`src/rtl/serial_add_pkg.sv`:
```
// Shared definitions for the bit-serial adder: FSM encodings, default width,
// and the sizing helper for the bit counter.
package serial_add_pkg;

    typedef enum logic [1:0] {
        ST_IDLE  = 2'd0,
        ST_SHIFT = 2'd1,
        ST_DONE  = 2'd2
    } state_t;

    localparam int DEFAULT_WIDTH = 8;

    // Bits needed to count 0..w-1; never less than one bit.
    function automatic int count_width(input int w);
        return (w < 2) ? 1 : $clog2(w);
    endfunction

endpackage

```
`src/rtl/serial_fa_cell.sv`:
```
// Combinational full adder built from two half-adder stages whose carries
// are OR-ed together.
module serial_fa_cell (
    input  logic x,
    input  logic y,
    input  logic ci,
    output logic s,
    output logic co
);

    logic h1_s;
    logic h1_c;
    logic h2_c;

    assign h1_s = x ^ y;
    assign h1_c = x & y;
    assign s    = h1_s ^ ci;
    assign h2_c = h1_s & ci;
    assign co   = h1_c | h2_c;

endmodule

```
`src/rtl/serial_adder.sv`:
```
// Bit-serial WIDTH-bit adder, LSB first, one full-adder cell reused per bit.
// Optional signed-overflow output enabled by defining SERIAL_ADDER_OVF_EN.
module serial_adder
    import serial_add_pkg::*;
#(
    parameter int WIDTH = DEFAULT_WIDTH
) (
    input  logic             clk,
    input  logic             rst_n,
    input  logic             in_valid,
    output logic             in_ready,
    input  logic [WIDTH-1:0] a,
    input  logic [WIDTH-1:0] b,
    input  logic             cin,
    output logic             out_valid,
    input  logic             out_ready,
    output logic [WIDTH-1:0] sum,
    output logic             cout,
    output logic             busy
`ifdef SERIAL_ADDER_OVF_EN
    ,
    output logic             ovf
`endif
);

    localparam int CW = count_width(WIDTH);
    localparam logic [CW-1:0] LAST = CW'(WIDTH - 1);

    state_t           state;
    logic [WIDTH-1:0] a_sh;
    logic [WIDTH-1:0] b_sh;
    logic             carry;
    logic [CW-1:0]    count;
    logic             fa_s;
    logic             fa_c;

    serial_fa_cell u_fa (
        .x  (a_sh[0]),
        .y  (b_sh[0]),
        .ci (carry),
        .s  (fa_s),
        .co (fa_c)
    );

    // Handshake flags depend on state alone, so no input reaches an output combinationally.
    assign in_ready  = (state == ST_IDLE);
    assign out_valid = (state == ST_DONE);
    assign busy      = (state == ST_SHIFT) || (state == ST_DONE);

    always_ff @(posedge clk) begin
        if (!rst_n) begin
            state <= ST_IDLE;
            a_sh  <= '0;
            b_sh  <= '0;
            carry <= 1'b0;
            count <= '0;
            sum   <= '0;
            cout  <= 1'b0;
`ifdef SERIAL_ADDER_OVF_EN
            ovf   <= 1'b0;
`endif
        end else begin
            case (state)
                ST_IDLE: begin
                    if (in_valid) begin
                        a_sh  <= a;
                        b_sh  <= b;
                        carry <= cin;
                        count <= '0;
                        state <= ST_SHIFT;
                    end
                end
                ST_SHIFT: begin
                    // sum doubles as the result shift register; it fills MSB-first from the top.
                    sum   <= {fa_s, sum[WIDTH-1:1]};
                    a_sh  <= {1'b0, a_sh[WIDTH-1:1]};
                    b_sh  <= {1'b0, b_sh[WIDTH-1:1]};
                    carry <= fa_c;
                    count <= count + 1'b1;
                    if (count == LAST) begin
                        cout  <= fa_c;
`ifdef SERIAL_ADDER_OVF_EN
                        ovf   <= carry ^ fa_c;
`endif
                        state <= ST_DONE;
                    end
                end
                ST_DONE: begin
                    if (out_ready) begin
                        state <= ST_IDLE;
                    end
                end
                default: state <= ST_IDLE;
            endcase
        end
    end

endmodule

```
`config.mk`:
```
export PLATFORM = ihp-sg13g2
export DESIGN_NAME = serial_adder
export DESIGN_NICKNAME = d
export VERILOG_FILES = /design/src/rtl/serial_add_pkg.sv /design/src/rtl/serial_fa_cell.sv /design/src/rtl/serial_adder.sv
export SDC_FILE = /design/constraint.sdc
export NUM_CORES = 1
export LEC_CHECK = 0
export ABC_AREA = 0
export BUFFER_PORTS_ARGS = -buffer_cell sg13g2_buf_2
export CAP_MARGIN = 40
export CORE_ASPECT_RATIO = 1.2
export CORE_UTILIZATION = 50
export DETAILED_ROUTE_END_ITERATION = 10
export PLACE_DENSITY = 0.84
export SLEW_MARGIN = 20
export SYNTH_ARGS = -nofsm -noshare
export SYNTH_HDL_FRONTEND = slang
export SYNTH_HIERARCHICAL = 1
export SYNTH_SLANG_ARGS = --single-unit
```
`constraint.sdc`:
```
create_clock -name clk -period 0.8 [get_ports clk]
set_input_delay 0.16 -clock clk [delete_from_list [all_inputs] [get_ports clk]]
set_output_delay 0.16 -clock clk [all_outputs]
set_load 0.02 [all_outputs]
```
# ---- Yosys cells after proc, flatten, opt, wreduce, memory -nomap -nowiden
# Cells that the tools add are included.
dict set report classes {
  addsub 1
  eq_ne 6
  n_mux 12
  bitwise_logic 5
  n_reduce_logical 6
}
# op n
set ops {}
lappend ops {{8-bit case mux with 2 select lines} 2}
lappend ops {{8-bit two-way mux} 2}
lappend ops {{2-bit two-way mux} 3}
lappend ops {{2-bit case mux with 3 select lines} 1}
lappend ops {{3-bit case mux with 2 select lines} 1}
lappend ops {{2-bit by 1-bit != test with 1-bit output, second input constant} 2}
lappend ops {{2-bit AND reduction} 2}
lappend ops {{3-bit by 1-bit adder with 3-bit output, second input constant} 1}
lappend ops {{3-bit equality test, second input constant} 1}
lappend ops {{3-bit two-way mux} 1}
lappend ops {{3-bit AND reduction} 1}
lappend ops {{1-bit AND} 2}
lappend ops {{2-bit by 1-bit equality test with 1-bit output, second input constant} 1}
lappend ops {{2-bit equality test, second input constant} 1}
lappend ops {{2-bit logical NOT} 1}
lappend ops {{2-bit != test, second input constant} 1}
lappend ops {{1-bit case mux with 2 select lines} 1}
lappend ops {{2-bit nonzero test} 1}
lappend ops {{1-bit bitwise XOR} 2}
lappend ops {{1-bit logical OR} 1}
lappend ops {{1-bit two-way mux} 1}
lappend ops {{1-bit bitwise OR} 1}
dict set report totals {
  regBits 31
  elab_cells 37
}

# ---- Longest topological paths before layout
# Gate-level depths: netlist of run 1.
dict set report depth {
  depth_word 4
  depth_mapped 6
}

# ---- By module
# The synthesis of run 1 kept the hierarchy.
# mod n_inst cells_each area_per_inst_um2 seq_area_each_um2
set by_module_without_submodules {}
lappend by_module_without_submodules {serial_adder 1 186 3062.7 1518.7}
lappend by_module_without_submodules {serial_fa_cell 1 5 52.6 0.0}

# ---- Least setup slack after synthesis of run 1
# No wires, ideal clock.
dict set report synth_path {
  path_kind {register to output}
  from {reg state[1]}
  to {out busy}
  arrival_time_ps 772
  required_ps 640
  setup_slack_ps -132
  path_stages_with_launch 5
  path_cell_list {dfrbpq_1 buf_4 buf_2 nor2b_1 nand2b_1}
}
dict set report synth_via {
  elab_chain_cells 2
}
# element line_no
set synth_lines {}
lappend synth_lines {{start, declared} serial_adder.sv:29} ;# state_t state;
lappend synth_lines {{start signal, assigned} serial_adder.sv:52} ;# state <= ST_IDLE;
lappend synth_lines {{start signal, assigned} serial_adder.sv:70} ;# state <= ST_SHIFT;
lappend synth_lines {{start signal, assigned} serial_adder.sv:85} ;# state <= ST_DONE;
lappend synth_lines {{2-bit equality test} n/a}
lappend synth_lines {{net out_valid} serial_adder.sv:15} ;# output logic out_valid,
lappend synth_lines {{1-bit logical OR} serial_adder.sv:48} ;# assign busy = (state == ST_SHIFT) || (state == ST_DONE);
lappend synth_lines {{end, declared} serial_adder.sv:19} ;# output logic busy
# The timed path passes the listed nets, and every way through them passes these cells.

# ---- Worst setup path after layout of run 1
dict set report layout_path {
  from {reg state[0]}
  to {out in_ready}
}
dict set report layout_via {
  elab_chain_cells 1
}
# element line_no
set layout_lines {}
lappend layout_lines {{2-bit logical NOT} serial_adder.sv:46} ;# assign in_ready = (state == ST_IDLE);
lappend layout_lines {{end, declared} serial_adder.sv:11} ;# output logic in_ready,
# No other way between the ends.

==> out/metrics.cfg, run 1 <==
[outcome]
outcome = finished, violations left
failed_checks = negative setup slack

[sta]
setup_viol = 33
tightestPinTransition_ps = 145
drv_fanout = 0
fin_crit_ps = 983
fin_ws_ps = -183
hold_viol_final = 0
fmax_mhz = 1020
fin_crit_sh_pct = 123
slew_violations = 0
rsz0062_at_grt = yes
max_slew_margin_pct = 94.2
finClkSkew_ps = 3.63
fin_tns_setup_ps = -3410

[clock_network]
cts_hold_buf = 0
clockRootBuffer = buf_4
cts.sinks = 31
path_clk_slew_ps = 40
clockBufferDepth = 2
numCtsBuffers = 9
cts_tree = built
clock_latency_ps = 220
cts_max_level = 3

[setup_path]
crit_slowest_cell = dfrbpq_2
max_stage_delay_ps = 220
crit_path_start_kind = register
path_cells = buf_8 > buf_8 > buf_8 > nor2_2 > buf_8
critical_path_class = reg -> out
worst_setup_path_end_kind = output pin
crit_path_frequent_cell = buf_8
ff2ff_path_depth = 6
worstPathRequired_ps = 640
worstPathMaxFanout = 4
arrival_ps = 820

[drt]
drt-metal2-wl_um = 3620
top_layer = Metal5
via_count = 1620
ant_nets = 0
route.detailed.drc = 0
dr_wl_metal4_um = 241
drtIter0Drc = 86
wl_um = 6220
wl_per_cell_um = 20.5
drt-pass1-iter-count = 4
metal3WireLength_um = 2350
viasPerCell = 5.33

[cells_and_area]
ff_latch_area_um2 = 1520
nets = 326
multi_input_area_um2 = 1330
area_growth_pct = 36.2
drive_gt1_share_pct = 27.0
n_fill_cell = 300
antennaDiodeCount = 0
postLayoutCoreUtil_pct = 71.3
final_cell_area_um2 = 4240

[logic_synthesis]
ys.warnings.count = 4
synth_seq_area_share_pct = 48.7
ys.flop_type = dfrbpq_1
yosys-top-cells-area = dfrbpq_1, nand2_1, a221oi_1
synth.top_cells.by_count = nand2_1, dfrbpq_1, inv_1
yosys_register_bits = 31
synth_top_cell_area_share_pct = 48.7
synthCells = 191
yosys.area.top_type = dfrbpq_1
postSynthAreaPerCell_um2 = 16.3
yosysMostFrequentCell = nand2_1
ys_types = 28
syn_area_um2 = 3120

[placement]
io_buffers = 32
place_hpwl_um = 4670
placed_area_um2 = 3900
pre_cts_ws_ps = -112
gp_congestion = 0.499

[grt]
track_usage_pct = 7.11
grt_pass1_vias = 1610
grt_pass1_wl_um = 9820
overflow = 0
antenna_found_initial = 0
grt_max_degree = 9

[power_and_ir_drop]
ir_drop_mv = 10.4
leakagePower_nw = 132
power_density_nw_per_um2 = 805

[floorplan]
fp-row-count = 22
die_area_um2 = 13000
core-area_um2 = 5950
die_w_um = 107
ioPinCount = 33
nWellTaps = 0
die_y_um = 121
start_util_pct = 52.4

[flow_run]
maxCapViolations = 0

[min_path]
min_path_cells = 3
hp-class = in -> reg

[cells by family after synthesis]
group	after synthesis	synth area share, %
compound gates	38	13.9
xor+xnor	2	0.932
buf+inv	32	8.85
flops	31	48.7
mux	1	0.582
other cells	1	0.233
simple gates	86	26.8
[per-stage QoR]
step	power, mW	instances	hold slack (ps)
floorplan	2.46	221	259
global placement	2.58	284	283
detailed placement	2.60	284	287
CTS	3.41	302	105
global route	3.55	304	99.0
finish	3.41	304	114
[timing repair]
| item | in CTS | in global routing |
|---|---|---|
| gates resized for setup | 12 | 12 |
| endpoints found under the setup margin | 33 | 34 |
| hold endpoints to repair | 0 | 0 |
| setup buffers | 8 | 2 |
| pin swaps | 9 | 9 |
| cloned | 0 | 0 |
[report_power, final]
part	switching [mW]	internal [mW]
clock network	0.360	0.414
registers	0.0354	2.20
logic	0.192	0.216
total	0.588	2.82
[per-layer routing]
layer,GRT usage [%],vias to the layer above
Metal3,9.52,39
Metal2,20.2,698
Metal1,-,880
Metal5,0,-
Metal4,0,3
[worst max-delay path: cells and delay by family, from the launching register on]
kind,cells,cell delay [ps]
and+or+nand+nor,1,70
buffers and inverters,4,320
DFF,1,220
[final timing paths]
path                                from        to  slack, ps
worst max register to register  state[0]  count[2]       -160
worst min register to register    sum[0]    sum[0]        290
worst max-delay path            state[0]  in_ready       -180
worst min-delay path                a[5]   a_sh[5]        110
[registers in the layout, summed over array words and instances, names as in the netlist]
signal	cells
sum	8
a_sh	8
state	2
b_sh	8
count	3
cout	1
carry	1
[cell usage in the layout, fill, tap and decap left out, types with 3 or more instances in the layout]
master    instances
a21oi_1          15
a221oi_1         15
and3_1           15
buf_1            25
buf_2            46
buf_4            16
buf_8            10
dfrbpq_1         29
inv_1            17
nand2_1          34
nand2b_1          4
nand3b_1         15
nor2_1            3
o21ai_1           6
tiehi            31
[cell type report]
type / count / share of cell area, %
Timing Repair Buffer: 88 / 22.1
Multi-Input combinational cell: 127 / 31.3
Clock buffer: 9 / 3.08
Clock inverter: 1 / 0.128
Tie cell: 31 / 5.30
Sequential cell: 31 / 35.9
Inverter: 17 / 2.22
Note: power is estimated with default switching activity, not from simulation.
==> run 2, diff against run 1 <==
Settings changed: MAX_ROUTING_LAYER set to Metal4.
==> run 2 against run 1 <==
Net effect:
- the flow still finishes with violations (negative setup slack)
- die area did not move
- non-clock buffer count unchanged
- combinational power about the same
- sequential share of layout area unchanged
- core utilization did not move
- largest power group unchanged
- wire length grew 0.29%
- sequential power is essentially flat
- clock power about the same
==> out/metrics.cfg, run 2 (same netlist as run 1, synthesis figures left out) <==
[setup_path]
max_stage_delay_ps = 220  ; about the same
critical_path_class = reg -> out
critPathBufInv = 4  ; unchanged
rr_startpoint = state[0]
r2r-end = count[2]
worst_setup_path_end_kind = output pin
ff2ff_setup_slack_ps = -160  ; about the same
ff2ff_path_depth = 6  ; unchanged
cpLargestDelayFamily = buffers and inverters
worstPathRequired_ps = 640  ; about the same
crit_path_frequent_cell = buf_8
worstPathMaxFanout = 4  ; unchanged
crit_slowest_cell = dfrbpq_2
crit_path_start_kind = register
arrival_ps = 820  ; about the same
path_cells = buf_8 > buf_8 > buf_8 > nor2_2 > buf_8

[clock_network]
clockBufferDepth = 2  ; unchanged
numCtsBuffers = 9  ; unchanged
clock_latency_ps = 220  ; about the same
cts_max_level = 3  ; unchanged
cts_tree = built
clockRootBuffer = buf_4
cts.sinks = 31  ; unchanged
path_clk_slew_ps = 40  ; about the same

[cells_and_area]
antennaDiodeCount = 0  ; unchanged
drive_gt1_share_pct = 27.0  ; unchanged
reg.largest.list = a_sh x8, b_sh x8, sum x8
ff_latch_area_um2 = 1520  ; unchanged
instances_no_fill = 304  ; unchanged
nets = 326  ; unchanged
n_fill_cell = 300  ; unchanged
final_cell_mix = buf_2, nand2_1, tiehi
mostFrequentLayoutCell = buf_2
postLayoutCoreUtil_pct = 71.3  ; unchanged
area_growth_pct = 36.2  ; unchanged
multi_input_area_um2 = 1330  ; unchanged

[min_path]
min_path_cells = 3  ; unchanged
hold-path-endpoint = b_sh[4]
hp-start = b[4]
hp-class = in -> reg

[power_and_ir_drop]
seqPwrFrac_pct = 65.4  ; about the same
combPwrFrac_pct = 12.0  ; about the same
power_density_nw_per_um2 = 804  ; about the same
clockPowerShare_pct = 22.7  ; about the same
p_int_mw = 2.82  ; about the same
p_sw_mw = 0.588  ; about the same
leakagePower_nw = 132  ; unchanged
ir_drop_mv = 10.4  ; about the same
power.share.switching_pct = 17.2  ; about the same

[sta]
rsz0062_at_grt = yes
setup_viol = 33  ; unchanged
slew_violations = 0  ; unchanged
drv_fanout = 0  ; unchanged
max_slew_margin_pct = 94.2  ; about the same
tightestPinTransition_ps = 145  ; -0.151 ps
fin_crit_sh_pct = 122  ; -0.69 points
fin_crit_ps = 977  ; -5.50 ps
fin_ws_ps = -177  ; +5.50 ps
fmax_mhz = 1020  ; +0.56%
finClkSkew_ps = 3.45  ; -0.172 ps
hold_viol_final = 0  ; unchanged

[floorplan]
die_y_um = 121  ; unchanged
ioPinCount = 33  ; unchanged
die_area_um2 = 13000  ; unchanged
core-area_um2 = 5950  ; unchanged
start_util_pct = 52.4  ; unchanged
fp-row-count = 22  ; unchanged
die_w_um = 107  ; unchanged
nWellTaps = 0  ; unchanged

[drt]
via_count = 1621  ; +0.062%
drt-pass1-iter-count = 4  ; unchanged
route.detailed.drc = 0  ; unchanged
drt-metal2-wl_um = 3650  ; +1.0%
wl_per_cell_um = 20.5  ; +0.29%
metal3WireLength_um = 2360  ; +0.38%
ant_nets = 0  ; unchanged
drtIter0Drc = 105  ; +22%
dr_wl_metal4_um = 219  ; -9.1%
wl_um = 6240  ; +0.29%
viasPerCell = 5.33  ; about the same

[placement]
gp_congestion = 0.619  ; +24%
place_hpwl_um = 4670  ; unchanged
dp.cells = 284  ; unchanged
pre_cts_ws_ps = -112  ; unchanged
io_buffers = 32  ; unchanged

[outcome]
failed_checks = negative setup slack
outcome = finished, violations left

[grt]
overflow = 0  ; unchanged
track_usage_pct = 9.88  ; +2.8 points
grt_pass1_vias = 1628  ; +1.1%
grt_pass1_wl_um = 9870  ; +0.52%
grt_max_degree = 9  ; unchanged
antenna_found_initial = 0  ; unchanged

[flow_run]
maxCapViolations = 0  ; unchanged

run 2: repair_timing:
action,in CTS,in global routing
pin swaps,9,9
hold buffers,0,0
setup buffers,8,2
endpoints found under the setup margin,33,34
gates resized for setup,12,12
run 2: worst max path at each step:
stage                     startpoint       end  slack, ps  cells after the start
after global placement      state[1]   b_sh[5]        -80                      5
after global routing        state[0]  in_ready       -240                      5
after CTS                   state[0]  in_ready       -180                      5
after floorplan             state[0]   a_sh[1]        -50                      6
final                       state[0]  in_ready       -180                      5
after detailed placement     b_sh[0]     carry       -110                      5
run 2: routing by layer:
metal	vias up	part of all wire [%]	global-route usage, %
Metal5	-	0	-
Metal4	0	3.5	0
Metal3	30	38	9.52
Metal2	710	59	20.2
Metal1	881	-	-
run 2: tightest hold or removal path, delay by kind of cell:
kind	cells	cell delay (ps)
compound gates	1	50
buf+inv	1	60
simple gates	1	30
run 2: final cells by class:
class	count	area share, %
Clock inverter	1	0.128
Multi-Input combinational cell	127	31.3
Sequential cell	31	35.9
Clock buffer	9	3.08
Timing Repair Buffer	88	22.1
Inverter	17	2.22
Tie cell	31	5.30
run 2: power groups by stage:
stage	Combinational (mW)	Sequential, mW	Clock [mW]
floorplan	0.223	2.24	0
global placement	0.337	2.25	0
detailed placement	0.346	2.25	0
CTS	0.382	2.23	0.802
global route	0.451	2.24	0.867
finish	0.409	2.23	0.773
run 2: stage by stage:
stage          total power [mW]  hold slack [ps]  TNS (ps)  area, um^2
2_1_floorplan              2.46              259      -555        3350
3_3_place_gp               2.58              283     -1390        3900
3_5_place_dp               2.60              287     -2360        3900
4_1_cts                    3.41              105     -3050        4170
5_1_grt                    3.55             99.0     -5340        4240
6_report                   3.41              116     -3290        4240
==> run 3, diff against run 2 <==
Settings changed: PLACE_DENSITY 0.84 to 0.79.
==> run 3 against run 2 <==
Net effect:
- largest power group unchanged
- count of clock-buffer cells in the layout did not move
- final cell count fell by 2.0%
- flip-flop and latch count did not move
- critical path depth fell by 1
- global-route usage rose by 0.16 points
- the flow still finishes with violations (negative setup slack)
- clock power barely moved
- fmax rose by 3.5%
- clock skew barely moved
- largest cell class unchanged
- wire length fell by 1.1%
- critical path type unchanged
==> out/metrics.cfg, run 3 (same netlist as run 1, synthesis figures left out) <==
[outcome]
outcome = finished, violations left
failed_checks = negative setup slack

[cells_and_area]
final_cell_mix = buf_2, nand2_1, tiehi
nets = 320  ; -1.8%
mostFrequentLayoutCell = buf_2
final_cell_area_um2 = 4240  ; unchanged
antennaDiodeCount = 0  ; unchanged
instances_no_fill = 298  ; -2.0%
drive_gt1_share_pct = 26.8  ; -0.13 points
n_fill_cell = 297  ; -1.0%
area_growth_pct = 36.2  ; unchanged
reg.largest.list = a_sh x8, b_sh x8, sum x8

[grt]
grt_max_degree = 9  ; unchanged
grt_pass1_vias = 1623  ; -0.31%
track_usage_pct = 10.0  ; +0.16 points
antenna_found_initial = 0  ; unchanged
grt_pass1_wl_um = 10100  ; +2.3%
overflow = 0  ; unchanged

[clock_network]
cts_tree = built
cts.sinks = 31  ; unchanged
cts_max_level = 3  ; unchanged
clockBufferDepth = 2  ; unchanged
cts_hold_buf = 0  ; unchanged
path_clk_slew_ps = 40  ; about the same
clock_latency_ps = 220  ; about the same
numCtsBuffers = 9  ; unchanged
clockRootBuffer = buf_4

[sta]
setup_viol = 30  ; -9.1%
tightestPinTransition_ps = 205  ; +59.4 ps
drv_fanout = 0  ; unchanged
fin_ws_ps = -144  ; +33.4 ps
hold_ws_ps = 117  ; +0.867 ps
fin_tns_setup_ps = -2300  ; +994 ps
fin_crit_ps = 944  ; -33.4 ps
slew_violations = 0  ; unchanged
fmax_mhz = 1060  ; +3.5%
rsz0062_at_grt = yes
finClkSkew_ps = 3.34  ; -0.115 ps
max_slew_margin_pct = 91.8  ; -2.4 points
fin_crit_sh_pct = 118  ; -4.2 points
hold_viol_final = 0  ; unchanged

[placement]
gp_congestion = 0.629  ; +1.6%
dp.cells = 281  ; -1.1%
io_buffers = 32  ; unchanged
placed_area_um2 = 3920  ; +0.65%
place_hpwl_um = 4630  ; -0.86%
pre_cts_ws_ps = -74.5  ; +37.4 ps

[setup_path]
worst_setup_path_end_kind = output pin
arrival_ps = 780  ; -40 ps
worstPathRequired_ps = 640  ; about the same
critical_path_class = reg -> out
worstPathMaxFanout = 4  ; unchanged
ff2ff_setup_slack_ps = -130  ; +30 ps
crit_path_start_kind = register

[min_path]
hp-class = in -> reg

[drt]
drt-pass1-iter-count = 4  ; unchanged
ant_nets = 0  ; unchanged
via_count = 1600  ; -1.3%
drtIter0Drc = 107  ; +1.9%
viasPerCell = 5.37  ; +0.69%
wl_per_cell_um = 20.7  ; +0.92%
wl_um = 6170  ; -1.1%
route.detailed.drc = 0  ; unchanged

[power_and_ir_drop]
power_density_nw_per_um2 = 803  ; -0.17%
ir_drop_mv = 6.85  ; -34%
leakagePower_nw = 131  ; -0.93%

[floorplan]
die_y_um = 121  ; unchanged
core-area_um2 = 5950  ; unchanged
fp-row-count = 22  ; unchanged
ioPinCount = 33  ; unchanged
die_area_um2 = 13000  ; unchanged
nWellTaps = 0  ; unchanged
start_util_pct = 52.4  ; unchanged
die_w_um = 107  ; unchanged

[flow_run]
maxCapViolations = 0  ; unchanged

==> run 3: cell types whose count changed in the layout (fill, tap and decap cells not counted) <==
cell,change
buf_2,-5
buf_1,-4
buf_8,+3
inv_2,-1
inv_4,+1
nor2_1,-1
nor2_2,+1
nor2b_1,+1
nor2b_2,-1
==> run 3: power by group <==
group,switching [mW],internal (mW)
logic,0.195,0.213
registers,0.0327,2.19
clock network,0.358,0.414
==> run 3: final timing paths <==
| check | from | end | depth (start not counted) |
|---|---|---|---|
| setup / recovery | state[1] | busy | 4 |
| hold / removal | cin | carry | 3 |
| setup reg to reg | state[1] | b_sh[5] | 6 |
| hold reg to reg | sum[0] | sum[0] | 2 |
==> run 3: layer usage <==
metal	GRT usage [%]	vias up	wire length (um)
Metal5	-	-	0
Metal4	0.0374	0	211
Metal3	9.43	43	2300
Metal2	20.8	691	3660
Metal1	-	866	-
==> run 3: what timing repair did <==
action | in CTS | in global routing
pin swaps | 10 | 12
setup endpoints to repair | 32 | 34
setup buffers | 5 | 2
gates resized for setup | 8 | 12
==> run 3: critical path: stages, from the launching register on <==
cell and delay (ps):
dfrbpq_2 210, buf_8 80, nor2b_2 110, nand2b_1 80, buf_2 100
==> run 3: layout make-up <==
type                    instances  area [um^2]  share of cell area (%)
flip-flops and latches         31         1520                    35.9
multi-input cells             127         1330                    31.3
repair buffers                 82          933                    22.0
tie cells                      31          225                    5.30
clock buffers                   9          131                    3.08
inverters                      17         98.0                    2.31
clock inverters                 1         5.44                   0.128
==> run 3: stage by stage <==
stage | power, mW | utilization (%)
6_report | 3.41 | 71.3
5_1_grt | 3.55 | 71.3
4_1_cts | 3.40 | 69.9
3_5_place_dp | 2.61 | 65.9
3_3_place_gp | 2.60 | 65.9
2_1_floorplan | 2.46 | -
